This design was run with modified .lib files in place of the original ASAP7 PDK's. Gate delays, capacitances and power were changed (see the excerpt below), so these are not the results of the original ASAP7. The PDK's .lef, .gds and wire RC files are unchanged.

## src/rtl/change_dispenser.sv

```systemverilog
// Pays out a change amount one coin per handshake, largest denomination first (50/10/5/1).
// All outputs registered; an unacknowledged coin past TIMEOUT_CYC cycles locks into a sticky fault.
module change_dispenser #(
   parameter int AMT_W       = 8,
   parameter int TIMEOUT_CYC = 255
) (
   input  logic             clk,
   input  logic             rst,
   input  logic             change_valid,
   input  logic [AMT_W-1:0] change_amt,
   output logic [3:0]       coin_out,
   output logic             coin_out_valid,
   input  logic             coin_out_ack,
   output logic [AMT_W-1:0] remaining,
   output logic             busy,
   output logic             done,
   output logic             fault
);

   localparam int CNT_W = (TIMEOUT_CYC < 2) ? 1 : $clog2(TIMEOUT_CYC + 1);
   localparam logic [CNT_W-1:0] CNT_LAST = CNT_W'(TIMEOUT_CYC - 1);

   localparam logic [AMT_W-1:0] D50 = AMT_W'(50);
   localparam logic [AMT_W-1:0] D10 = AMT_W'(10);
   localparam logic [AMT_W-1:0] D5  = AMT_W'(5);
   localparam logic [AMT_W-1:0] D1  = AMT_W'(1);

   typedef enum logic [2:0] {
      IDLE,
      SELECT,
      ISSUE,
      DONE,
      FAULT
   } state_t;

   state_t           state_q;
   logic [3:0]       coin_q;
   logic             vld_q;
   logic [AMT_W-1:0] rem_q;
   logic             busy_q;
   logic             done_q;
   logic             fault_q;
   logic [CNT_W-1:0] cnt_q;

   logic [3:0]       coin_d;
   logic [AMT_W-1:0] coin_val;
   logic [AMT_W-1:0] rem_d;

   // Largest coin that still fits in what is owed.
   always_comb begin
      coin_d = 4'b0001;
      if (rem_q >= D50) begin
         coin_d = 4'b1000;
      end else if (rem_q >= D10) begin
         coin_d = 4'b0100;
      end else if (rem_q >= D5) begin
         coin_d = 4'b0010;
      end
   end

   always_comb begin
      coin_val = '0;
      case (coin_q)
         4'b1000: coin_val = D50;
         4'b0100: coin_val = D10;
         4'b0010: coin_val = D5;
         4'b0001: coin_val = D1;
         default: coin_val = '0;
      endcase
      rem_d = rem_q - coin_val;
   end

   always_ff @(posedge clk or posedge rst) begin
      if (rst) begin
         state_q <= IDLE;
         coin_q  <= '0;
         vld_q   <= 1'b0;
         rem_q   <= '0;
         busy_q  <= 1'b0;
         done_q  <= 1'b0;
         fault_q <= 1'b0;
         cnt_q   <= '0;
      end else begin
         case (state_q)
            IDLE: begin
               done_q <= 1'b0;
               if (change_valid) begin
                  rem_q  <= change_amt;
                  busy_q <= 1'b1;
                  if (change_amt == '0) begin
                     state_q <= DONE;
                     done_q  <= 1'b1;
                  end else begin
                     state_q <= SELECT;
                  end
               end
            end
            SELECT: begin
               coin_q  <= coin_d;
               vld_q   <= 1'b1;
               cnt_q   <= '0;
               state_q <= ISSUE;
            end
            ISSUE: begin
               // An ack on the timeout edge still counts as a successful dispense.
               if (coin_out_ack) begin
                  vld_q  <= 1'b0;
                  coin_q <= '0;
                  rem_q  <= rem_d;
                  if (rem_d == '0) begin
                     state_q <= DONE;
                     done_q  <= 1'b1;
                  end else begin
                     state_q <= SELECT;
                  end
               end else if (cnt_q == CNT_LAST) begin
                  vld_q   <= 1'b0;
                  coin_q  <= '0;
                  fault_q <= 1'b1;
                  state_q <= FAULT;
               end else begin
                  cnt_q <= cnt_q + CNT_W'(1);
               end
            end
            DONE: begin
               done_q  <= 1'b0;
               busy_q  <= 1'b0;
               rem_q   <= '0;
               state_q <= IDLE;
            end
            FAULT: begin
               state_q <= FAULT;
            end
            default: begin
               state_q <= IDLE;
            end
         endcase
      end
   end

   assign coin_out       = coin_q;
   assign coin_out_valid = vld_q;
   assign remaining      = rem_q;
   assign busy           = busy_q;
   assign done           = done_q;
   assign fault          = fault_q;

endmodule
```

## config.mk

```make
export PLATFORM = asap7
export DESIGN_NAME = change_dispenser
export DESIGN_NICKNAME = d
export VERILOG_FILES = /design/src/rtl/change_dispenser.sv
export SDC_FILE = /design/constraint.sdc
export NUM_CORES = 1
export LEC_CHECK = 0
export BUFFER_PORTS_ARGS = -buffer_cell BUFx4_ASAP7_75t_R
export CELL_PAD_IN_SITES_DETAIL_PLACEMENT = 0
export CELL_PAD_IN_SITES_GLOBAL_PLACEMENT = 1
export CORE_ASPECT_RATIO = 1.75
export CORE_MARGIN = 1
export CORE_UTILIZATION = 42
export CORNER = WC
export DETAILED_ROUTE_END_ITERATION = 7
export GPL_TIMING_DRIVEN = 0
export PLACE_DENSITY = 0.82
export SYNTH_ARGS = -nofsm -noshare
export SYNTH_HDL_FRONTEND = slang
export SYNTH_SLANG_ARGS = --single-unit
export WC_NLDM_LIB_FILES = /design/modified/asap7sc7p5t_AO_RVT_SS_nldm_211120.lib /design/modified/asap7sc7p5t_INVBUF_RVT_SS_nldm_220122.lib /design/modified/asap7sc7p5t_OA_RVT_SS_nldm_211120.lib /design/modified/asap7sc7p5t_SIMPLE_RVT_SS_nldm_211120.lib /design/modified/asap7sc7p5t_SEQ_RVT_SS_nldm_220123.lib
```

## constraint.sdc

```tcl
# times in ps, capacitances in fF
create_clock -name clk -period 440 [get_ports clk]
set_clock_uncertainty 10 [all_clocks]
set_input_delay 66 -clock clk [delete_from_list [all_inputs] [get_ports clk]]
set_output_delay 66 -clock clk [all_outputs]
set_load 0.5 [all_outputs]
```

## asap7_excerpts/config.mk

```make
# From asap7/config.mk (excerpt)
# A value set with ?= is a default, which the design's own settings replace.
export DONT_USE_CELLS          = *x1p*_ASAP7* *xp*_ASAP7*
export DONT_USE_CELLS          += SDF* ICG*
export PLACE_DENSITY ?= 0.60
export MIN_ROUTING_LAYER       ?= M2
export MIN_CLK_ROUTING_LAYER   ?= M4
export MAX_ROUTING_LAYER       ?= M7
```

## asap7_excerpts/tech.lef

```lef
# From asap7/lef/asap7_tech_1x_201209.lef (excerpt)
LAYER M1
  TYPE ROUTING ;
  DIRECTION VERTICAL ;
  PITCH 0.036 ;
  WIDTH 0.018 ;
END M1
LAYER M2
  TYPE ROUTING ;
  DIRECTION HORIZONTAL ;
  WIDTH 0.018 ;
  PITCH 0.045 0.036 ;
END M2
LAYER M3
  TYPE ROUTING ;
  DIRECTION VERTICAL ;
  PITCH 0.036 ;
  WIDTH 0.018 ;
END M3
LAYER M4
  TYPE ROUTING ;
  DIRECTION HORIZONTAL ;
  PITCH 0.048 ;
  WIDTH 0.024 ;
END M4
LAYER M5
  TYPE ROUTING ;
  DIRECTION VERTICAL ;
  PITCH 0.048 ;
  WIDTH 0.024 ;
END M5
LAYER M6
  TYPE ROUTING ;
  DIRECTION HORIZONTAL ;
  PITCH 0.064 ;
  WIDTH 0.032 ;
END M6
LAYER M7
  TYPE ROUTING ;
  DIRECTION VERTICAL ;
  PITCH 0.064 ;
  WIDTH 0.032 ;
  TYPE ROUTING ;
  DIRECTION VERTICAL ;
END M7
# From asap7/lef/asap7sc7p5t_28_R_1x_220121a.lef (excerpt)
SITE asap7sc7p5t
  CLASS CORE ;
  SIZE 0.054 BY 0.270 ;
END asap7sc7p5t
```

## asap7_excerpts/setRC.tcl

```tcl
# From asap7/setRC.tcl (excerpt)
# kohm/um and fF/um, for estimates until the routed wires are extracted.
set_layer_rc -layer M2 -resistance 4.62311E-02 -capacitance 1.84542E-01
set_layer_rc -layer M3 -resistance 3.63251E-02 -capacitance 1.53955E-01
set_layer_rc -layer M4 -resistance 2.03083E-02 -capacitance 1.89434E-01
set_layer_rc -layer M5 -resistance 1.93005E-02 -capacitance 1.71593E-01
set_layer_rc -layer M6 -resistance 1.18619E-02 -capacitance 1.76146E-01
set_layer_rc -layer M7 -resistance 1.25311E-02 -capacitance 1.47030E-01
set_wire_rc -signal -resistance 3.23151E-02 -capacitance 1.73323E-01
set_wire_rc -clock -resistance 5.13971E-02 -capacitance 1.44549E-01
```

## asap7_excerpts/modified/cells.lib

```liberty
/* Modified .lib (not the original ASAP7 values) */
/* Excerpt of the modified library that the flow read. Cells: for some kinds of gate, the type with
   the most instances after synthesis of run 1. It also covers part of the worst setup path after
   synthesis of run 1. Some of that path's arcs have their delay table, with only the index points
   near the path's slews and loads. Of an arc's conditions, only those that set its delay on the
   path are kept. The other tables are samples, cut to their first index points. Units and nominal
   conditions, the same in each file, are given once. Other cells, attributes and tables are
   omitted. */
/* /design/modified/asap7sc7p5t_AO_RVT_SS_nldm_211120.lib (modified) */
library (asap7sc7p5t_AO_RVT_SS_nldm_211120) {
  delay_model : table_lookup;
  capacitive_load_unit (1,ff);
  leakage_power_unit : "1pW";
  time_unit : "1ps";
  voltage_unit : "1V";
  input_threshold_pct_fall : 50;
  input_threshold_pct_rise : 50;
  nom_voltage : 0.63;
  output_threshold_pct_fall : 50;
  output_threshold_pct_rise : 50;
  slew_lower_threshold_pct_fall : 10;
  slew_lower_threshold_pct_rise : 10;
  slew_upper_threshold_pct_fall : 90;
  slew_upper_threshold_pct_rise : 90;
  lu_table_template (delay_template_7x7_x1) {
    variable_1 : input_net_transition;
    variable_2 : total_output_net_capacitance;
  }
  cell (AO21x1_ASAP7_75t_R) {
    area : 0.08748;
    leakage_power () {
      value : 2169.98;
    }
    pin (Y) {
      direction : output;
      function : "(A1 * A2) + (B)";
    }
    pin (A1) {
      direction : input;
      capacitance : 0.622552;
    }
    pin (A2) {
      direction : input;
      capacitance : 0.639185;
    }
    pin (B) {
      direction : input;
      capacitance : 0.640261;
    }
  }
  cell (AO21x2_ASAP7_75t_R) {
    area : 0.10206;
    pin (Y) {
      direction : output;
      function : "(A1 * A2) + (B)";
      timing () {
        related_pin : "A1";
        timing_sense : positive_unate;
        timing_type : combinational;
        cell_fall (delay_template_7x7_x1) {
          index_1 ("10, 20, 40");
          index_2 ("2.88, 5.76");
          values ( \
            "39.1936, 47.0826", \
            "41.6966, 49.5367", \
            "47.5628, 55.1707" \
          );
        }
      }
    }
    pin (A1) {
      direction : input;
      capacitance : 0.623093;
    }
    pin (A2) {
      direction : input;
      capacitance : 0.64092;
    }
    pin (B) {
      direction : input;
      capacitance : 0.641648;
    }
  }
}
/* /design/modified/asap7sc7p5t_INVBUF_RVT_SS_nldm_220122.lib (modified) */
library (asap7sc7p5t_INVBUF_RVT_SS_nldm_211120) {
  lu_table_template (delay_template_7x7_x1) {
    variable_1 : input_net_transition;
    variable_2 : total_output_net_capacitance;
  }
  cell (BUFx2_ASAP7_75t_R) {
    area : 0.0729;
    leakage_power () {
      value : 3206.03;
    }
    pin (Y) {
      direction : output;
      function : "A";
    }
    pin (A) {
      direction : input;
      capacitance : 0.704035;
    }
  }
  cell (BUFx3_ASAP7_75t_R) {
    area : 0.08748;
    pin (Y) {
      direction : output;
      function : "A";
      timing () {
        related_pin : "A";
        timing_sense : positive_unate;
        timing_type : combinational;
        cell_fall (delay_template_7x7_x1) {
          index_1 ("20, 40, 80");
          index_2 ("5.76, 11.52");
          values ( \
            "30.913, 38.8136", \
            "36.4022, 44.2995", \
            "45.2232, 53.2969" \
          );
        }
      }
    }
    pin (A) {
      direction : input;
      capacitance : 0.816913;
    }
  }
  cell (INVx1_ASAP7_75t_R) {
    area : 0.04374;
    leakage_power () {
      value : 1089.02;
    }
    pin (Y) {
      direction : output;
      function : "!A";
      timing () {
        related_pin : "A";
        timing_sense : negative_unate;
        timing_type : combinational;
        cell_fall (delay_template_7x7_x1) {
          index_1 ("20, 40, 80");
          index_2 ("0.72, 1.44, 2.88");
          values ( \
            "11.0567, 14.3285, 20.1347", \
            "14.9092, 19.5328, 26.4971", \
            "20.1064, 26.7716, 36.5431" \
          );
        }
      }
    }
    pin (A) {
      direction : input;
      capacitance : 0.694519;
    }
  }
}
/* /design/modified/asap7sc7p5t_OA_RVT_SS_nldm_211120.lib (modified) */
library (asap7sc7p5t_OA_RVT_SS_nldm_211120) {
  lu_table_template (delay_template_7x7_x1) {
    variable_1 : input_net_transition;
    variable_2 : total_output_net_capacitance;
  }
  cell (OA211x2_ASAP7_75t_R) {
    area : 0.11664;
    pin (Y) {
      direction : output;
      function : "(A1 * B * C) + (A2 * B * C)";
      timing () {
        related_pin : "A2";
        timing_sense : positive_unate;
        timing_type : combinational;
        cell_fall (delay_template_7x7_x1) {
          index_1 ("10, 20, 40");
          index_2 ("1.44, 2.88, 5.76");
          values ( \
            "43.0056, 48.2651, 56.585", \
            "45.1094, 50.3564, 58.7141", \
            "50.0947, 55.3413, 63.6865" \
          );
        }
      }
    }
    pin (A1) {
      direction : input;
      capacitance : 0.592799;
    }
    pin (A2) {
      direction : input;
      capacitance : 0.630638;
    }
    pin (B) {
      direction : input;
      capacitance : 0.478074;
    }
    pin (C) {
      direction : input;
      capacitance : 0.491454;
    }
  }
  cell (OA21x2_ASAP7_75t_R) {
    area : 0.10206;
    leakage_power () {
      value : 5265.88;
    }
    pin (Y) {
      direction : output;
      function : "(A1 * B) + (A2 * B)";
    }
    pin (A1) {
      direction : input;
      capacitance : 0.672037;
    }
    pin (A2) {
      direction : input;
      capacitance : 0.71123;
    }
    pin (B) {
      direction : input;
      capacitance : 0.696406;
    }
  }
}
/* /design/modified/asap7sc7p5t_SIMPLE_RVT_SS_nldm_211120.lib (modified) */
library (asap7sc7p5t_SIMPLE_RVT_SS_nldm_211120) {
  lu_table_template (delay_template_7x7_x1) {
    variable_1 : input_net_transition;
    variable_2 : total_output_net_capacitance;
  }
  power_lut_template (power_template_7x7_x1) {
    variable_1 : input_transition_time;
    variable_2 : total_output_net_capacitance;
  }
  cell (AND3x1_ASAP7_75t_R) {
    area : 0.08748;
    leakage_power () {
      value : 2502.95;
    }
    pin (Y) {
      direction : output;
      function : "(A * B * C)";
      timing () {
        related_pin : "A";
        timing_sense : positive_unate;
        timing_type : combinational;
        cell_rise (delay_template_7x7_x1) {
          index_1 ("5, 10, 20");
          index_2 ("0.72, 1.44");
          values ( \
            "22.6541, 26.7752", \
            "23.5092, 27.606", \
            "25.4694, 29.5782" \
          );
        }
      }
      internal_power () {
        related_pin : "C";
        rise_power (power_template_7x7_x1) {
          index_1 ("5, 10");
          index_2 ("0.72, 1.44, 2.88");
          values ( \
            "0.0791556, 0.0820971, 0.0851215", \
            "0.0772665, 0.0801426, 0.0831641" \
          );
        }
      }
    }
    pin (A) {
      direction : input;
      capacitance : 0.603535;
    }
    pin (B) {
      direction : input;
      capacitance : 0.562246;
    }
    pin (C) {
      direction : input;
      capacitance : 0.561377;
    }
  }
  cell (FAx1_ASAP7_75t_R) {
    area : 0.20412;
    leakage_power () {
      value : 6380.44;
    }
    pin (CON) {
      direction : output;
      function : "(!A * !B) + (!A * !CI) + (!B * !CI)";
      timing () {
        related_pin : "CI";
        timing_sense : negative_unate;
        timing_type : combinational;
        when : "(!A * B)";
        cell_rise (delay_template_7x7_x1) {
          index_1 ("10, 20");
          index_2 ("0.72, 1.44, 2.88");
          values ( \
            "24.9135, 33.0027, 48.7812", \
            "27.211, 35.3061, 51.1639" \
          );
        }
      }
    }
    pin (SN) {
      direction : output;
      function : "(A * B * !CI) + (A * !B * CI) + (!A * B * CI) + (!A * !B * !CI)";
    }
    pin (A) {
      direction : input;
      capacitance : 2.43806;
    }
    pin (B) {
      direction : input;
      capacitance : 2.66767;
    }
    pin (CI) {
      direction : input;
      capacitance : 2.02434;
    }
  }
  cell (NAND2x1_ASAP7_75t_R) {
    area : 0.08748;
    leakage_power () {
      value : 1254.48;
    }
    pin (Y) {
      direction : output;
      function : "(!A) + (!B)";
      timing () {
        related_pin : "B";
        timing_sense : negative_unate;
        timing_type : combinational;
        cell_fall (delay_template_7x7_x1) {
          index_1 ("5, 10, 20");
          index_2 ("2.88, 5.76, 11.52");
          values ( \
            "10.8679, 18.1711, 32.777", \
            "11.7574, 19.0979, 33.725", \
            "13.7302, 21.0695, 35.6854" \
          );
        }
      }
    }
    pin (A) {
      direction : input;
      capacitance : 0.961895;
    }
    pin (B) {
      direction : input;
      capacitance : 0.961422;
    }
  }
  cell (NOR2x1_ASAP7_75t_R) {
    area : 0.08748;
    leakage_power () {
      value : 2556.28;
    }
    pin (Y) {
      direction : output;
      function : "(!A * !B)";
      timing () {
        related_pin : "A";
        timing_sense : negative_unate;
        timing_type : combinational;
        cell_rise (delay_template_7x7_x1) {
          index_1 ("5, 10");
          index_2 ("0.72, 1.44");
          values ( \
            "9.06405, 12.0866", \
            "10.1249, 13.1699" \
          );
        }
      }
    }
    pin (A) {
      direction : input;
      capacitance : 1.14705;
    }
    pin (B) {
      direction : input;
      capacitance : 1.1659;
    }
  }
  cell (OR3x1_ASAP7_75t_R) {
    area : 0.08748;
    leakage_power () {
      value : 2163.13;
    }
    pin (Y) {
      direction : output;
      function : "(A) + (B) + (C)";
      timing () {
        related_pin : "A";
        timing_sense : positive_unate;
        timing_type : combinational;
        cell_rise (delay_template_7x7_x1) {
          index_1 ("5, 10");
          index_2 ("0.72, 1.44, 2.88");
          values ( \
            "12.898, 16.1656, 22.4268", \
            "14.0673, 17.3509, 23.6417" \
          );
        }
      }
    }
    pin (A) {
      direction : input;
      capacitance : 0.554671;
    }
    pin (B) {
      direction : input;
      capacitance : 0.516012;
    }
    pin (C) {
      direction : input;
      capacitance : 0.516538;
    }
  }
  cell (TIEHIx1_ASAP7_75t_R) {
    area : 0.04374;
    leakage_power () {
      value : 2.11033;
    }
    pin (H) {
      direction : output;
      function : "1";
    }
  }
  cell (XNOR2x1_ASAP7_75t_R) {
    area : 0.17496;
    pin (Y) {
      direction : output;
      function : "(A * B) + (!A * !B)";
      timing () {
        related_pin : "B";
        timing_sense : positive_unate;
        timing_type : combinational;
        when : "A";
        cell_fall (delay_template_7x7_x1) {
          index_1 ("10, 20, 40");
          index_2 ("0.72, 1.44, 2.88");
          values ( \
            "15.0633, 17.1293, 20.8864", \
            "17.0549, 19.1231, 22.8738", \
            "20.7217, 22.7707, 26.5223" \
          );
        }
      }
    }
    pin (A) {
      direction : input;
      capacitance : 1.65779;
    }
    pin (B) {
      direction : input;
      capacitance : 1.66828;
    }
  }
  cell (XNOR2x2_ASAP7_75t_R) {
    area : 0.16038;
    leakage_power () {
      value : 7511.11;
    }
    pin (Y) {
      direction : output;
      function : "(A * B) + (!A * !B)";
      internal_power () {
        related_pin : "B";
        when : "!A";
        rise_power (power_template_7x7_x1) {
          index_1 ("5, 10, 20");
          index_2 ("1.44, 2.88");
          values ( \
            "0.299838, 0.304116", \
            "0.297095, 0.301282", \
            "0.294388, 0.2986" \
          );
        }
      }
    }
    pin (A) {
      direction : input;
      capacitance : 1.07361;
    }
    pin (B) {
      direction : input;
      capacitance : 1.02196;
    }
  }
}
/* /design/modified/asap7sc7p5t_SEQ_RVT_SS_nldm_220123.lib (modified) */
library (asap7sc7p5t_SEQ_RVT_SS_nldm_220123) {
  lu_table_template (delay_template_7x7) {
    variable_1 : input_net_transition;
    variable_2 : total_output_net_capacitance;
  }
  power_lut_template (passive_power_template_7x1) {
    variable_1 : input_transition_time;
  }
  cell (DFFASRHQNx1_ASAP7_75t_R) {
    area : 0.37908;
    leakage_power () {
      value : 5966.54;
    }
    pin (QN) {
      direction : output;
      function : "IQN";
      timing () {
        related_pin : "CLK";
        timing_sense : non_unate;
        timing_type : rising_edge;
        cell_fall (delay_template_7x7) {
          index_1 ("5, 10");
          index_2 ("2.88, 5.76, 11.52");
          values ( \
            "76.8816, 92.0886, 116.261", \
            "78.255, 93.4516, 117.651" \
          );
        }
      }
    }
    pin (CLK) {
      direction : input;
      capacitance : 0.48606;
      internal_power () {
        when : "(!D * !RESETN * !SETN * !QN)";
        rise_power (passive_power_template_7x1) {
          index_1 ("5, 10");
          values ( \
            "0.165569, 0.164343" \
          );
        }
      }
    }
    pin (D) {
      direction : input;
      capacitance : 0.591148;
    }
    pin (RESETN) {
      direction : input;
      capacitance : 0.788508;
    }
    pin (SETN) {
      direction : input;
      capacitance : 1.14958;
    }
    ff (IQN,IQNN) {
      clear : "!SETN";
      clocked_on : "CLK";
      next_state : "!D";
      preset : "!RESETN";
    }
  }
}
```

Results with the modified .lib:
Word level (Yosys, flattened, before mapping)
Index checks and enable logic that the tools add are counted.

operators by class
  bitwise gates (word level) = 1
  reduce and logical (&&, ||, !) cells = 13
  equality and inequality tests = 15
  $add $sub $neg = 2
  multiplexer cells = 29
  magnitude comparators = 3

operators with widths
  operator                                                                             number
  8-bit two-way mux                                                                    4
  6-bit case mux with 4 select lines                                                   1
  8-bit case mux with 3 select lines                                                   1
  8-bit zero test                                                                      2
  8-bit case mux with 2 select lines                                                   1
  3-bit two-way mux                                                                    4
  4-bit two-way mux                                                                    3
  3-bit case mux with 4 select lines                                                   1
  3-bit AND reduction                                                                  4
  2-bit != test, second input constant                                                 5
  8-bit by 1-bit adder with 8-bit output, second input constant                        1
  8-bit == test, second input constant                                                 1
  8-bit by 3-bit greater-or-equal comparator with 1-bit output, second input constant  1
  8-bit by 4-bit greater-or-equal comparator with 1-bit output, second input constant  1
  8-bit by 6-bit greater-or-equal comparator with 1-bit output, second input constant  1
  4-bit case mux with 2 select lines                                                   1
  8-bit subtractor                                                                     1
  1-bit two-way mux                                                                    7
  3-bit by 2-bit == test with 1-bit output, second input constant                      2
  2-bit two-way mux                                                                    3
  2-bit AND reduction                                                                  3
  4-bit by 1-bit == test with 1-bit output, second input constant                      1
  4-bit by 2-bit == test with 1-bit output, second input constant                      1
  4-bit by 3-bit == test with 1-bit output, second input constant                      1
  other kinds (10)                                                                     12

storage, ports and cells
  logic and storage cells = 71
  flip-flop bits (word level) = 27
  input port bits = 12
  output and inout port bits = 16

Depth between registers and ports, before layout
Gate-level depths: netlist of run 1.

  depth after elaboration = 7
  mapped depth = 11
  mapped depth without buffers = 10

Worst setup path before layout of run 1
No wires, ideal clock.

  path type = register to register
  start = reg coin_q[2] (netlist: coin_out[2])
  end = reg rem_q[6] (netlist: remaining[6])
  stages on the path, launching flop included = 11
  data arrival time = 401.2 ps
  setup slack = 1.3 ps
  required time = 402.5 ps
  clock period less this slack = 438.7 ps
  buffers on the path = 1
  cells stage by stage = DFFASRHQNx1 BUFx3 XOR2x2 NAND2x1 FAx1 INVx1 AO32x1 AO21x2 XNOR2x1 OA211x2 AOI21x1

between the ends
  longest elaborated chain between the ends = 5
  elaborated cells between the ends (all ways) = 8
  classes of those cells = add/sub: 1; eq/ne: 4; mux: 3

RTL lines
  item                                                              line  text
  from (decl)                                                       37    logic [3:0] coin_q;
  from (signal assigned)                                            99    coin_q <= coin_d;
  4-bit by 1-bit == test with 1-bit output (tied with other cells)  63    case (coin_q)
  6-bit case mux with 4 select lines *                              63
  8-bit subtractor *                                                70    rem_d = rem_q - coin_val;
  8-bit two-way mux *                                               106   if (coin_out_ack) begin
  8-bit case mux with 3 select lines *                              84    case (state_q)
  to (signal assigned)                                              88    rem_q <= change_amt;
  to (signal assigned)                                              109   rem_q <= rem_d;
  to (decl)                                                         39    logic [AMT_W-1:0] rem_q;

Mark *: on every way between the ends. The rest lies on a longest branch, timed or not. The select of a mux whose other input is x is not followed.
A chain may end at the register's enable or synchronous reset.

Worst setup path after layout of run 1
  start = reg coin_q[1] (netlist: coin_out[1])
  end = reg rem_q[6] (netlist: remaining[6])

The elaborated chain is that of the path after synthesis.

The excerpt's cells in the synthesized netlist of run 1
instances and area
  cell type                      number  area (um2)
  DFFASRHQNx1                    27      10.235
  INVx1                          24      1.050
  AND3x1                         21      1.837
  NAND2x1                        17      1.487
  AO21x1                         16      1.400
  OA21x2                         11      1.123
  OR3x1                          11      0.962
  XNOR2x2                        10      1.604
  NOR2x1                         6       0.525
  BUFx2                          6       0.437
  OA211x2                        5       0.583
  BUFx3                          3       0.262
  XNOR2x1                        2       0.350
  AO21x2                         2       0.204
  FAx1                           1       0.204
  TIEHIx1                        1       0.044
  types not in the excerpt (19)  63      7.305
  all cells                      226     29.612

Worst setup path after synthesis of run 1, arc by arc
No wires, ideal clock.

launch
  path type = register to register
  launch clock arrival = 0.0 ps

arc by arc
  cell type    arc        transitions   input slew (ps)  fanout  load (fF)  arc delay (ps)
  DFFASRHQNx1  CLK -> QN  rise -> fall  0.0              6       5.35       88.6
  BUFx3        A -> Y     fall -> fall  61.5             10      8.55       45.0
  XOR2x2       B -> Y     fall -> rise  28.8             1       0.96       29.8
  NAND2x1      B -> Y     rise -> fall  9.3              2       2.94       11.8
  FAx1         CI -> CON  fall -> rise  18.9             2       1.77       38.7
  INVx1        A -> Y     rise -> fall  71.6             1       0.57       17.7
  AO32x1       A1 -> Y    fall -> fall  18.7             2       1.69       45.3
  AO21x2       A1 -> Y    fall -> fall  25.2             3       3.54       45.0
  XNOR2x1      B -> Y     fall -> fall  25.4             2       1.13       19.2
  OA211x2      A2 -> Y    fall -> fall  14.2             1       1.29       43.3
  AOI21x1      B -> Y     fall -> rise  20.4             1       0.59       16.8

end of the path
  data arrival time = 401.2 ps
  required time = 402.5 ps
  setup slack = 1.3 ps

Results with the modified .lib:
==> run summary, run 1 <==
The mapped netlist covers 29.6 um2. By area, the combinational part of the netlist is dominated by simple AND/OR/NAND/NOR gates. The final routed DRC violation total was 0. The xor and xnor area share after synthesis is 0.0985. The count of cells in the finished layout, fillers not included, comes to 374. The setup slack of the critical path after layout is 3.27 ps, and the total count of hold-check failures in the final report is 0. For this run, the leading register cell type out of synthesis is DFFASRHQNx1_ASAP7_75t_R. The final layout contains 308 nets. After detailed routing, the number of vias per cell comes to 6.07. The tools report the global placement routability congestion as 0.535.

The number of max-slew violations in the final report is 0, and the clock period minus final worst setup slack is 437 ps. The tools report the maximum number of buffers from clock root to sink as 2. Before antenna repair, the detailed router went through 2 iterations.

The maximum net fanout on the critical path is 3. The relative max-transition margin was 0.705; the post-synthesis adder-cell area fraction was 0.00689. The run gives 1 as the total of warnings raised by yosys. Max-capacitance violation count: 0. The tools report the number of global-route vias before repair as 2193. The min-delay analysis places its worst path in the category in -> async. For the global routing usage summed across all routing layers, the log shows 0.0742. The top cell type's share of synthesized area works out to 0.346.

Counting flops and latches in the post-synthesis netlist gives 27. The die covers 109 um2. The async set-reset flop share out of synthesis was 1.00. The startpoint type of the worst setup path was a flip-flop. In this run the horizontal extent of the chip is 8.35 um.

Setup repair after global routing could not meet its margin everywhere. Clock latency on the worst-skew pair, taken at its later pin, is 64 ps. The routed layout has 2270 vias. The average instance in the mapped netlist occupies 0.131 um2.

The final layout contains routed wiring with a total length of 619 um. Data on the critical path arrives at its endpoint at 469 ps. Yosys instantiated no cell more often than DFFASRHQNx1_ASAP7_75t_R.

The floorplan has 40 rows. The number of nets with antenna violations after routing is 0, and the maximum operating frequency is 2.29 GHz. The slowest stage of the critical path belongs to the cell DFFASRHQNx1_ASAP7_75t_R. The total overflow left after global routing is 0. Count of boundary I/O pins: 28. After detailed routing, the wire length on M2 is 204 um. For the TritonCTS buffer count, the log shows 3. Detailed routing placed a total of 30 um of wire on M4. TritonCTS built the clock tree. Synthesis produced a netlist whose cell count is 226. In the synthesized netlist, the cells that appear most often are DFFASRHQNx1_ASAP7_75t_R, INVx1_ASAP7_75t_R, AND3x1_ASAP7_75t_R, NAND2x1_ASAP7_75t_R, AO21x1_ASAP7_75t_R. The tools report the cell count after placement as 361. The run finished with clean final reports. Simple-gate portion of the synthesized area: 0.249. The period utilization is 0.993, and the leakage power figure is 654 nW. The peak per-stage delay on the critical path is 81 ps.

Power per cell area: 11600 nW/um2. By area the synthesized netlist is led by DFFASRHQNx1_ASAP7_75t_R, AND3x1_ASAP7_75t_R, XNOR2x2_ASAP7_75t_R. For the worst setup path, the data required time is 472 ps.

The cell type with the highest aggregate area in the netlist is DFFASRHQNx1_ASAP7_75t_R. The category of cells accounting for the largest share of critical-path delay is compound AO/OA/AOI/OAI gates. The maximum number of pins on one net before global-route repair is 16. The compound-cell area share of the yosys netlist came out at 0.222. Traced cell by cell, the critical path runs through BUFx6f -> XOR2x2 -> AND2x4 -> NAND2x2 -> FAx1 -> INVx1 -> AO32x1 -> AO21x2 -> XNOR2x1 -> OA211x2 -> AOI21x1. The logs give 1 for the number of H-tree levels and 0.346 for the register area share after synthesis. The netlist uses 35 different library cells.

The die outline height is 13.1 um. Clock-pin slew of the registers on the worst-case setup and hold paths: 35 ps. Port buffering added 27 buffers.

The logs give 0.434 for the starting utilization of the core area and 356 um for the M3 wire length. The run gives 40 as the number of DRC markers in iteration 0. The clock sink count was 27; the share of cells above drive strength 1 was 0.364. The wire-length estimate of the detail-placed layout is 507 um. The number of buffers and inverters on the critical path is 2. VDD sags by at most 2.99 mV. The routed length per instance is 1.66 um, and the number of setup violations in the final report is 0.

The core region is 68.2 um2. The tools report the buffer cell driving the clock tree root as BUFx4_ASAP7_75t_R. The worst slack after detailed placement came out at -23.8 ps. By startpoint and endpoint, the worst setup path is classified as reg -> reg. The global-route wire length before repair is 1.01 mm.

The area growth from synthesis to layout is 26.1%. At the pin with the least slew margin, the transition time is 94.6 ps. The run gives 0 as the count of antenna diodes in the layout. The endpoint class of the critical path is a flip-flop.
[cells by family (layout without fill, tap and decap cells)]
| logic type | after synthesis | count (layout) |
|---|---|---|
| AOI/OAI and AO/OA | 60 | 60 |
| xor gates and xnor gates | 18 | 18 |
| adders and majority gates | 1 | 1 |
| buffers and inverters | 39 | 81 |
| DFF | 27 | 27 |
| other | 1 | 27 |
| and+or+nand+nor | 80 | 80 |
[routing by layer]
layer / part of all wire / GRT usage
M2: 0.33 / 0.135
M3: 0.58 / 0.179
M4: 0.048 / 0.0124
M5: 0.044 / 0.0312
M6: 0 / 0
M7: 0 / 0
[stage by stage]
stage               total power [mW]   util  instance area [um2]  hold WS (ps)  TNS (ps)
finish                         0.435  0.547                 37.3          20.1         0
global route                   0.456  0.547                 37.3          20.8     -23.6
CTS                            0.434  0.544                 37.1          20.5         0
detailed placement             0.399  0.529                 36.1          48.1     -82.7
global placement               0.398  0.525                 35.8          46.9     -75.5
floorplan                      0.345      -                 30.7          44.4         0
[timing repair]
item	4_1_cts	5_1_grt
hold buffers	0	0
endpoints found under the hold margin	0	0
pin swaps	5	4
setup buffers	7	2
endpoints found under the setup margin	4	5
resized for setup	1	2
[layout make-up]
type	count	area (um2)
fill	383	30.9
inverter	28	1.28
sequential	27	10.2
timing repair buffer	38	3.69
tie	27	1.18
buffer	11	0.991
clock buffer	4	0.452
multi-input combinational	159	17.2
tap	80	2.33
[state kept, by name (all words and copies together) (netlist names)]
register        count
state_q             3
busy                1
remaining           8
done                1
coin_out_valid      1
cnt_q               8
fault               1
coin_out            4
[layout by cell type (no fill, tap or decap), drive strengths merged, types with 6 or more instances in the layout]
master / instances
AO32: 7
TIEHI: 27
AND3: 21
AOI21: 7
DFFASRHQN: 27
OA21: 11
BUF: 53
NOR2: 6
AO21: 18
XNOR2: 12
OR3: 11
AND2: 10
NAND2: 17
XOR2: 6
OAI21: 7
INV: 28
[final timing paths]
path / from / cells after the start / end / slack [ps]
setup / recovery: coin_out[1] / 11 / remaining[6] / 3
hold / removal: rst / 2 / cnt_q[5] / 20
setup reg to reg: coin_out[1] / 11 / remaining[6] / 3
hold reg to reg: fault / 1 / fault / 48
max in group asynchronous: rst / 3 / remaining[5] / 325
min in group clk: coin_out_ack / 3 / state_q[2] / 22
[worst reg2reg max path: stages, from the launching register on]
cell,delay (ps)
DFFASRHQNx1_ASAP7_75t_R,81
BUFx6f_ASAP7_75t_R,29
XOR2x2_ASAP7_75t_R,27
AND2x4_ASAP7_75t_R,20
NAND2x2_ASAP7_75t_R,9
FAx1_ASAP7_75t_R,40
INVx1_ASAP7_75t_R,18
AO32x1_ASAP7_75t_R,49
AO21x2_ASAP7_75t_R,50
XNOR2x1_ASAP7_75t_R,22
OA211x2_ASAP7_75t_R,44
AOI21x1_ASAP7_75t_R,18
[report_power, final]
| group | switching (mW) | total [mW] | internal, mW |
|---|---|---|---|
| combinational | 0.175 | 0.324 | 0.149 |
| clock | 0.0189 | 0.0295 | 0.0106 |
| sequential | 0.0228 | 0.0805 | 0.0577 |
| total | 0.216 | 0.435 | 0.218 |
Power figures use the tool's default switching activity.
==> run 2, diff against run 1 <==
Settings changed: CTS_BUF_LIST set to BUFx16f_ASAP7_75t_R.
Results with the modified .lib:
==> run summary, run 2 (synthesis gave the netlist of run 1 again) <==
The flow ran to the end, and the final reports show no timing, DRC or antenna violations. The worst supply voltage drop on vdd was 2.96 mV (-0.89%). The number of buffer and inverter stages on the critical path came out at 2 (unchanged). The final routed DRC violation total came out at 0 (unchanged). For the register-to-register setup slack, the log shows 5 ps (about the same). The library cell contributing the largest single delay on the critical path is DFFASRHQNx1_ASAP7_75t_R. The share of cells above drive strength 1 was 0.362 (-0.00217); the net switching power was 0.220 mW (+1.8%). The max-capacitance violation count is 0 (unchanged), and the register area is 10.2 um2 (unchanged).

TritonCTS built the clock tree. In the layout the commonest cells are DFFASRHQNx1_ASAP7_75t_R, TIEHIx1_ASAP7_75t_R, BUFx4_ASAP7_75t_R, INVx1_ASAP7_75t_R, AND3x1_ASAP7_75t_R. For the global-route wire length before repair, the log shows 1.01 mm (+0.20%).

The part of the power in the clock network is 0.111 (+0.043), and the aggregate routed wire length is 619 um (unchanged). The tools report the number of DRC markers in iteration 0 as 45 (+13%). Net switching fraction of the power: 0.483 (-0.0149). Post-detailed-route via-to-cell ratio: 6.09 (+0.31%). The capture point of the worst reg-to-reg path was remaining[6]. The tools report the arrival time of the worst setup path as 442 ps (-27 ps). The routed length on M2 is 204 um (unchanged). For the total count of hold-check failures in the final report, the log shows 0 (unchanged). The count of boundary I/O pins came out at 28 (unchanged). The full die area is 109 um2 (unchanged), and the number of nets with antenna violations after routing is 0 (unchanged).

The tools report the net count reported at finish as 307 (-0.32%). The maximum net fanout on the critical path was 3 (unchanged); the M3 wire length was 359 um (+0.84%). The count of TritonRoute iterations in the first routing pass was 4 (+2). The category of the critical setup timing path is reg -> reg. The final standard cell area without fillers is 37.8 um2 (+1.3%), and the maximum number of buffers from clock root to sink is 2 (unchanged). The tools report the leakage power figure as 676 nW (+3.3%).

The relative max-transition margin is 0.707 (+0.00277), and the setup slack of the critical path after layout is 4.67 ps (+1.40 ps). The cell internal power dissipation is 0.235 mW (+8.1%). The run gives 68.2 um2 (unchanged) as the total core area.

The number of I/O port buffers was 27 (unchanged); the TritonCTS buffer count was 3 (unchanged). The tools report the area of the multi-input gates as 17.2 um2 (unchanged). The period utilization was 0.989 (-0.00319); the final HPWL from detailed placement was 507 um (unchanged). The worst setup path is captured at a flip-flop. The die outline height is 13.1 um (unchanged), and the aggregate global routing overflow is 0 (unchanged).

The clock sink count was 27 (unchanged). The tightest min-delay check is of the in -> async type. The global placement routability congestion is 0.535 (unchanged). The logs give 0 (unchanged) for the number of max-slew violations in the final report and 1 (unchanged) for the number of H-tree levels.

Peak per-stage delay on the critical path: 75 ps (-6 ps). The logs give 2.30 GHz (+0.32%) for the maximum operating frequency and 36.1 um2 (unchanged) for the post-place instance area. The signal on the critical path passes through BUFx6f -> XOR2x2 -> AND2x4 -> NAND2x2 -> FAx1 -> INVx1 -> AO32x1 -> AO21x2 -> XNOR2x1 -> OA211x2 -> AOI21x1.

The global routing usage summed across all routing layers came out at 0.0746 (+0.000341). The data required time of the critical path came out at 447 ps (-25 ps). The maximum number of pins on one net before global-route repair is 16 (unchanged), and the number of setup violations in the final report is 0 (unchanged). The number of fill cells came out at 378 (-1.3%). The run gives -23.8 ps (unchanged) as the worst slack after detailed placement. Relative to the synthesized area, the layout overhead comes to 27.8%. The tools report the combinational cell fraction of total power as 0.712 (-0.035).

The worst register-to-register path begins at coin_out[1]. The horizontal extent of the die is 8.35 um (unchanged), and the worst-skew pair later-pin latency is 42 ps (-22 ps). Setup repair after global routing could not meet its margin everywhere. The M4 routed wirelength came out at 29 um (-3.3%).

Clock period minus final worst setup slack: 435 ps (-1.40 ps). The run gives 0.434 (unchanged) as the starting utilization of the core area. The total number of vias came out at 2271 (+0.044%). The tools report the part of the total power dissipated in sequential elements as 0.178 (-0.007). Number of buffers inserted for hold repair after clock tree synthesis: 0 (unchanged). The power per cell area is 12100 nW/um2 (+3.6%).

The routed length per instance was 1.66 um (+0.27%); the number of global-route vias before repair was 2206 (+0.59%). The number of cell instances on the worst register-to-register path was 11 (unchanged). For the number of standard-cell rows in the floorplan, the log shows 40 (unchanged). CTS placed an instance of BUFx16f_ASAP7_75t_R at the clock tree root. The count of antenna diodes in the layout is 0 (unchanged). The tools report the startpoint type of the worst setup path as a flip-flop. The transition at the pin with the smallest max-transition slack was 93.7 ps (-0.885 ps). The run gives 47.8 ps (+27.8 ps) as the worst hold margin.

Grouping stages by cell kind, the critical path spends the most delay in compound AO/OA/AOI/OAI gates. The clock-pin slew of the registers on the worst-case setup and hold paths works out to 14 ps (-21 ps).
## run 2: what timing repair did
action                                  in CTS  in global routing
gates resized for setup                      0                  3
setup buffers                                6                  2
endpoints found under the setup margin       4                  5
pin swaps                                    4                  5
## run 2: area by class of cell
type | instances | share of cell area
buffer | 11 | 0.0262
clock buffer | 3 | 0.0254
clock inverter | 1 | 0.00154
inverter | 28 | 0.0339
multi-input combinational | 159 | 0.454
sequential | 27 | 0.271
tap | 80 | 0.0617
tie | 27 | 0.0312
timing repair buffer | 37 | 0.0956
## run 2: worst max-delay path by stage
stage	slack [ps]	depth (start not counted)	from	endpoint
2_1_floorplan	1	10	coin_out[2]	remaining[6]
3_3_place_gp	-22	10	coin_out[2]	state_q[1]
3_5_place_dp	-24	10	coin_out[2]	state_q[1]
4_1_cts	0.7	11	coin_out[1]	remaining[6]
5_1_grt	-5	11	coin_out[1]	remaining[6]
6_report	5	11	coin_out[1]	remaining[6]
## run 2: layer usage
metal,share of wire,global-route usage,vias up
M3,0.58,0.180,98
M6,0,0,0
M2,0.33,0.134,1261
M5,0.042,0.0300,0
M4,0.047,0.0147,28
M1,-,-,884
M7,0,0,-
## run 2: metrics by stage
step / setup TNS, ps / utilization / total power, mW / std cells
after floorplan: 0 / - / 0.345 / 252
after global placement: -75.5 / 0.525 / 0.398 / 359
after detailed placement: -82.7 / 0.529 / 0.399 / 361
after CTS: 0 / 0.550 / 0.455 / 371
after global routing: -15.1 / 0.554 / 0.477 / 373
final: 0 / 0.554 / 0.456 / 373
## run 2: power by group through the flow
stage          clock, mW  combinational [mW]  sequential [mW]
6_report          0.0505               0.324           0.0810
5_1_grt           0.0534               0.341           0.0828
4_1_cts           0.0516               0.323           0.0807
3_5_place_dp           0               0.316           0.0831
3_3_place_gp           0               0.315           0.0830
2_1_floorplan          0               0.266           0.0795
## run 2: worst reg2reg max path, stage by stage (launching register included)
cell,delay (ps)
DFFASRHQNx1_ASAP7_75t_R,75
BUFx6f_ASAP7_75t_R,29
XOR2x2_ASAP7_75t_R,27
AND2x4_ASAP7_75t_R,20
NAND2x2_ASAP7_75t_R,9
FAx1_ASAP7_75t_R,40
INVx1_ASAP7_75t_R,18
AO32x1_ASAP7_75t_R,49
AO21x2_ASAP7_75t_R,50
XNOR2x1_ASAP7_75t_R,22
OA211x2_ASAP7_75t_R,44
AOI21x1_ASAP7_75t_R,18
==> run 3, diff against run 2 <==
Settings changed: PLACE_DENSITY 0.82 to unset, PLACE_DENSITY_LB_ADDON set to 0.08.
Results with the modified .lib:
==> run summary, run 3 (synthesis gave the netlist of run 1 again) <==
The number of standard-cell rows in the floorplan is 40 (unchanged), and the number of setup violations in the final report is 0 (unchanged). The M3 wire length is 380 um (+5.8%). Number of fill cells: 434 (+15%). Buffer cell driving the clock tree root: BUFx16f_ASAP7_75t_R. The worst supply voltage drop on vdd is 2.51 mV (-15%).

The logs give 0 (unchanged) for the number of nets with antenna violations after routing and 0.434 (unchanged) for the starting utilization of the core area. The logs give 0.574 (-0.133) for the relative max-transition margin and 0.707 (-0.005) for the combinational cell fraction of total power. For the routed length on M2, the log shows 223 um (+9.3%).

The tools report the maximum number of buffers from clock root to sink as 2 (unchanged). The tools report the net count reported at finish as 306 (-0.33%). The tools report the maximum number of pins on one net before global-route repair as 17 (+1). The cell count after placement is 361 (unchanged), and the count of TritonRoute iterations in the first routing pass is 4 (unchanged). For the M4 routed wirelength, the log shows 26 um (-10%). The run gives 2.28 GHz (-0.73%) as the maximum operating frequency. The tools report the endpoint class of the critical path as a flip-flop. The run gives 27 (unchanged) as the clock sink count. The final routed DRC violation total is 0 (unchanged). Count of placed standard cells in the final layout, fillers left out: 372 (-0.27%).

Setup slack of the critical path after layout: 1.48 ps (-3.19 ps). The part of the total power dissipated in sequential elements is 0.177 (about the same), and the total number of vias is 2236 (-1.5%). The total count of hold-check failures in the final report is 0 (unchanged).

The cell internal power dissipation is 0.234 mW (-0.41%). The post-detailed-route via-to-cell ratio is 6.01 (-1.3%). The tools report the number of global-route vias before repair as 2171 (-1.6%).

The maximum net fanout on the critical path works out to 3 (unchanged). The TritonCTS buffer count was 3 (unchanged). The tools report the count of antenna diodes in the layout as 0 (unchanged).

The critical path is of the reg -> reg type. The aggregate global routing overflow is 0 (unchanged), and the global-route wire length before repair is 1.07 mm (+6.6%). The tools report the net switching power as 0.223 mW (+1.5%).

The class of the tightest hold or removal check was reg -> reg. The total core area is 68.2 um2 (unchanged). STA classifies the critical path startpoint as a flip-flop. The transition at the pin with the smallest max-transition slack was 136 ps (+42.6 ps). For the register area, the log shows 10.2 um2 (unchanged). The power per cell area works out to 12100 nW/um2 (+0.63%). The net switching fraction of the power was 0.487 (+0.00478). The run gives 1 (unchanged) as the number of H-tree levels. The aggregate routed wire length is 658 um (+6.3%). The global placement routability congestion was 0.537 (+0.21%). The number of I/O port buffers was 27 (unchanged); the post-place instance area was 36.1 um2 (about the same).

Global routing usage summed across all routing layers: 0.0803 (+0.00575). The logs give 17.2 um2 (unchanged) for the area of the multi-input gates and 43 ps (about the same) for the worst-skew pair later-pin latency. The logs give 54 (+20%) for the number of DRC markers in iteration 0 and 0 (unchanged) for the number of max-slew violations in the final report. The count of boundary I/O pins came out at 28 (unchanged). The final standard cell area without fillers is 37.8 um2 (-0.12%). The synthesis-to-layout area growth works out to 27.6%.

The worst hold margin was 46.9 ps (-0.925 ps). For the number of buffers inserted for hold repair after clock tree synthesis, the log shows 0 (unchanged). The full die area was 109 um2 (unchanged).

The clock period minus final worst setup slack works out to 439 ps (+3.19 ps). The die outline height works out to 13.1 um (unchanged). Setup repair after global routing could not meet its margin everywhere. The run gives 0.458 mW (+0.52%) as the overall power of the completed layout. The logs give -23.2 ps (+0.604 ps) for the worst slack after detailed placement and 0 (unchanged) for the max-capacitance violation count. The arrival time of the worst setup path was 446 ps (+4 ps); the final HPWL from detailed placement was 521 um (+2.8%). The period utilization works out to 0.997 (+0.00725). TritonCTS built the clock tree. The routed length per instance was 1.77 um (+6.6%). The leakage power figure is 675 nW (-0.12%), and the part of the power in the clock network is 0.116 (+0.005). The top cell types in the final layout, fill and taps aside, are DFFASRHQNx1_ASAP7_75t_R, TIEHIx1_ASAP7_75t_R, BUFx4_ASAP7_75t_R, INVx1_ASAP7_75t_R, AND3x1_ASAP7_75t_R.

The clock-pin slew of the registers on the worst-case setup and hold paths works out to 15 ps (about the same). The run finished with clean final reports. The horizontal extent of the die was 8.35 um (unchanged); the share of cells above drive strength 1 was 0.360 (-0.00219).

The run gives 447 ps (about the same) as the data required time of the critical path.
==> run 3: power groups by stage <==
| stage | combinational, mW | clock (mW) | sequential [mW] |
|---|---|---|---|
| floorplan | 0.266 | 0 | 0.0795 |
| global placement | 0.316 | 0 | 0.0833 |
| detailed placement | 0.317 | 0 | 0.0834 |
| CTS | 0.324 | 0.0542 | 0.0810 |
| global route | 0.340 | 0.0561 | 0.0829 |
| finish | 0.324 | 0.0531 | 0.0812 |
==> run 3: routing by layer <==
| metal | vias up | GRT usage | share of wire |
|---|---|---|---|
| M1 | 882 | - | - |
| M2 | 1250 | 0.153 | 0.34 |
| M3 | 80 | 0.186 | 0.58 |
| M4 | 24 | 0.0127 | 0.040 |
| M5 | 0 | 0.0371 | 0.043 |
| M6 | 0 | 0 | 0 |
| M7 | - | 0 | 0 |
==> run 3: what timing repair did <==
action / CTS / global route
pin swaps: 5 / 5
cloned: 0 / 0
setup buffers: 6 / 1
setup endpoints to repair: 4 / 5
resized for setup: 0 / 2
==> run 3: path summary, 6_finish.rpt <==
| path | startpoint | endpoint | slack [ps] | cells past startpoint |
|---|---|---|---|---|
| hold / removal | fault | fault | 47 | 1 |
| max in group asynchronous | rst | remaining[6] | 245 | 4 |
| hold reg to reg | fault | fault | 47 | 1 |
| min in group asynchronous | rst | cnt_q[1] | 61 | 2 |
| setup / recovery | coin_out[1] | remaining[6] | 1 | 11 |
| setup reg to reg | coin_out[1] | remaining[6] | 1 | 11 |
==> run 3: critical path, stage by stage, from the launching register on <==
cell                     delay [ps]
DFFASRHQNx1_ASAP7_75t_R          75
BUFx6f_ASAP7_75t_R               28
XOR2x2_ASAP7_75t_R               26
AND2x4_ASAP7_75t_R               20
NAND2x2_ASAP7_75t_R               9
FAx1_ASAP7_75t_R                 43
INVx1_ASAP7_75t_R                19
AO32x1_ASAP7_75t_R               48
AO21x2_ASAP7_75t_R               49
XNOR2x1_ASAP7_75t_R              21
OA211x2_ASAP7_75t_R              44
AOI21x1_ASAP7_75t_R              17
==> run 3: final cells by class <==
class / count / area share
clock inverter: 1 / 0.00231
sequential: 27 / 0.271
tap: 80 / 0.0617
buffer: 11 / 0.0262
multi-input combinational: 159 / 0.454
timing repair buffer: 36 / 0.0937
inverter: 28 / 0.0340
tie: 27 / 0.0312
clock buffer: 3 / 0.0255
==> run 3: through the flow <==
| stage | TNS (ps) | util |
|---|---|---|
| 3_5_place_dp | -84.2 | 0.529 |
| 4_1_cts | 0 | 0.551 |
| 3_3_place_gp | -77.3 | 0.525 |
| 5_1_grt | -48.5 | 0.554 |
| 6_report | 0 | 0.554 |
| 2_1_floorplan | 0 | - |
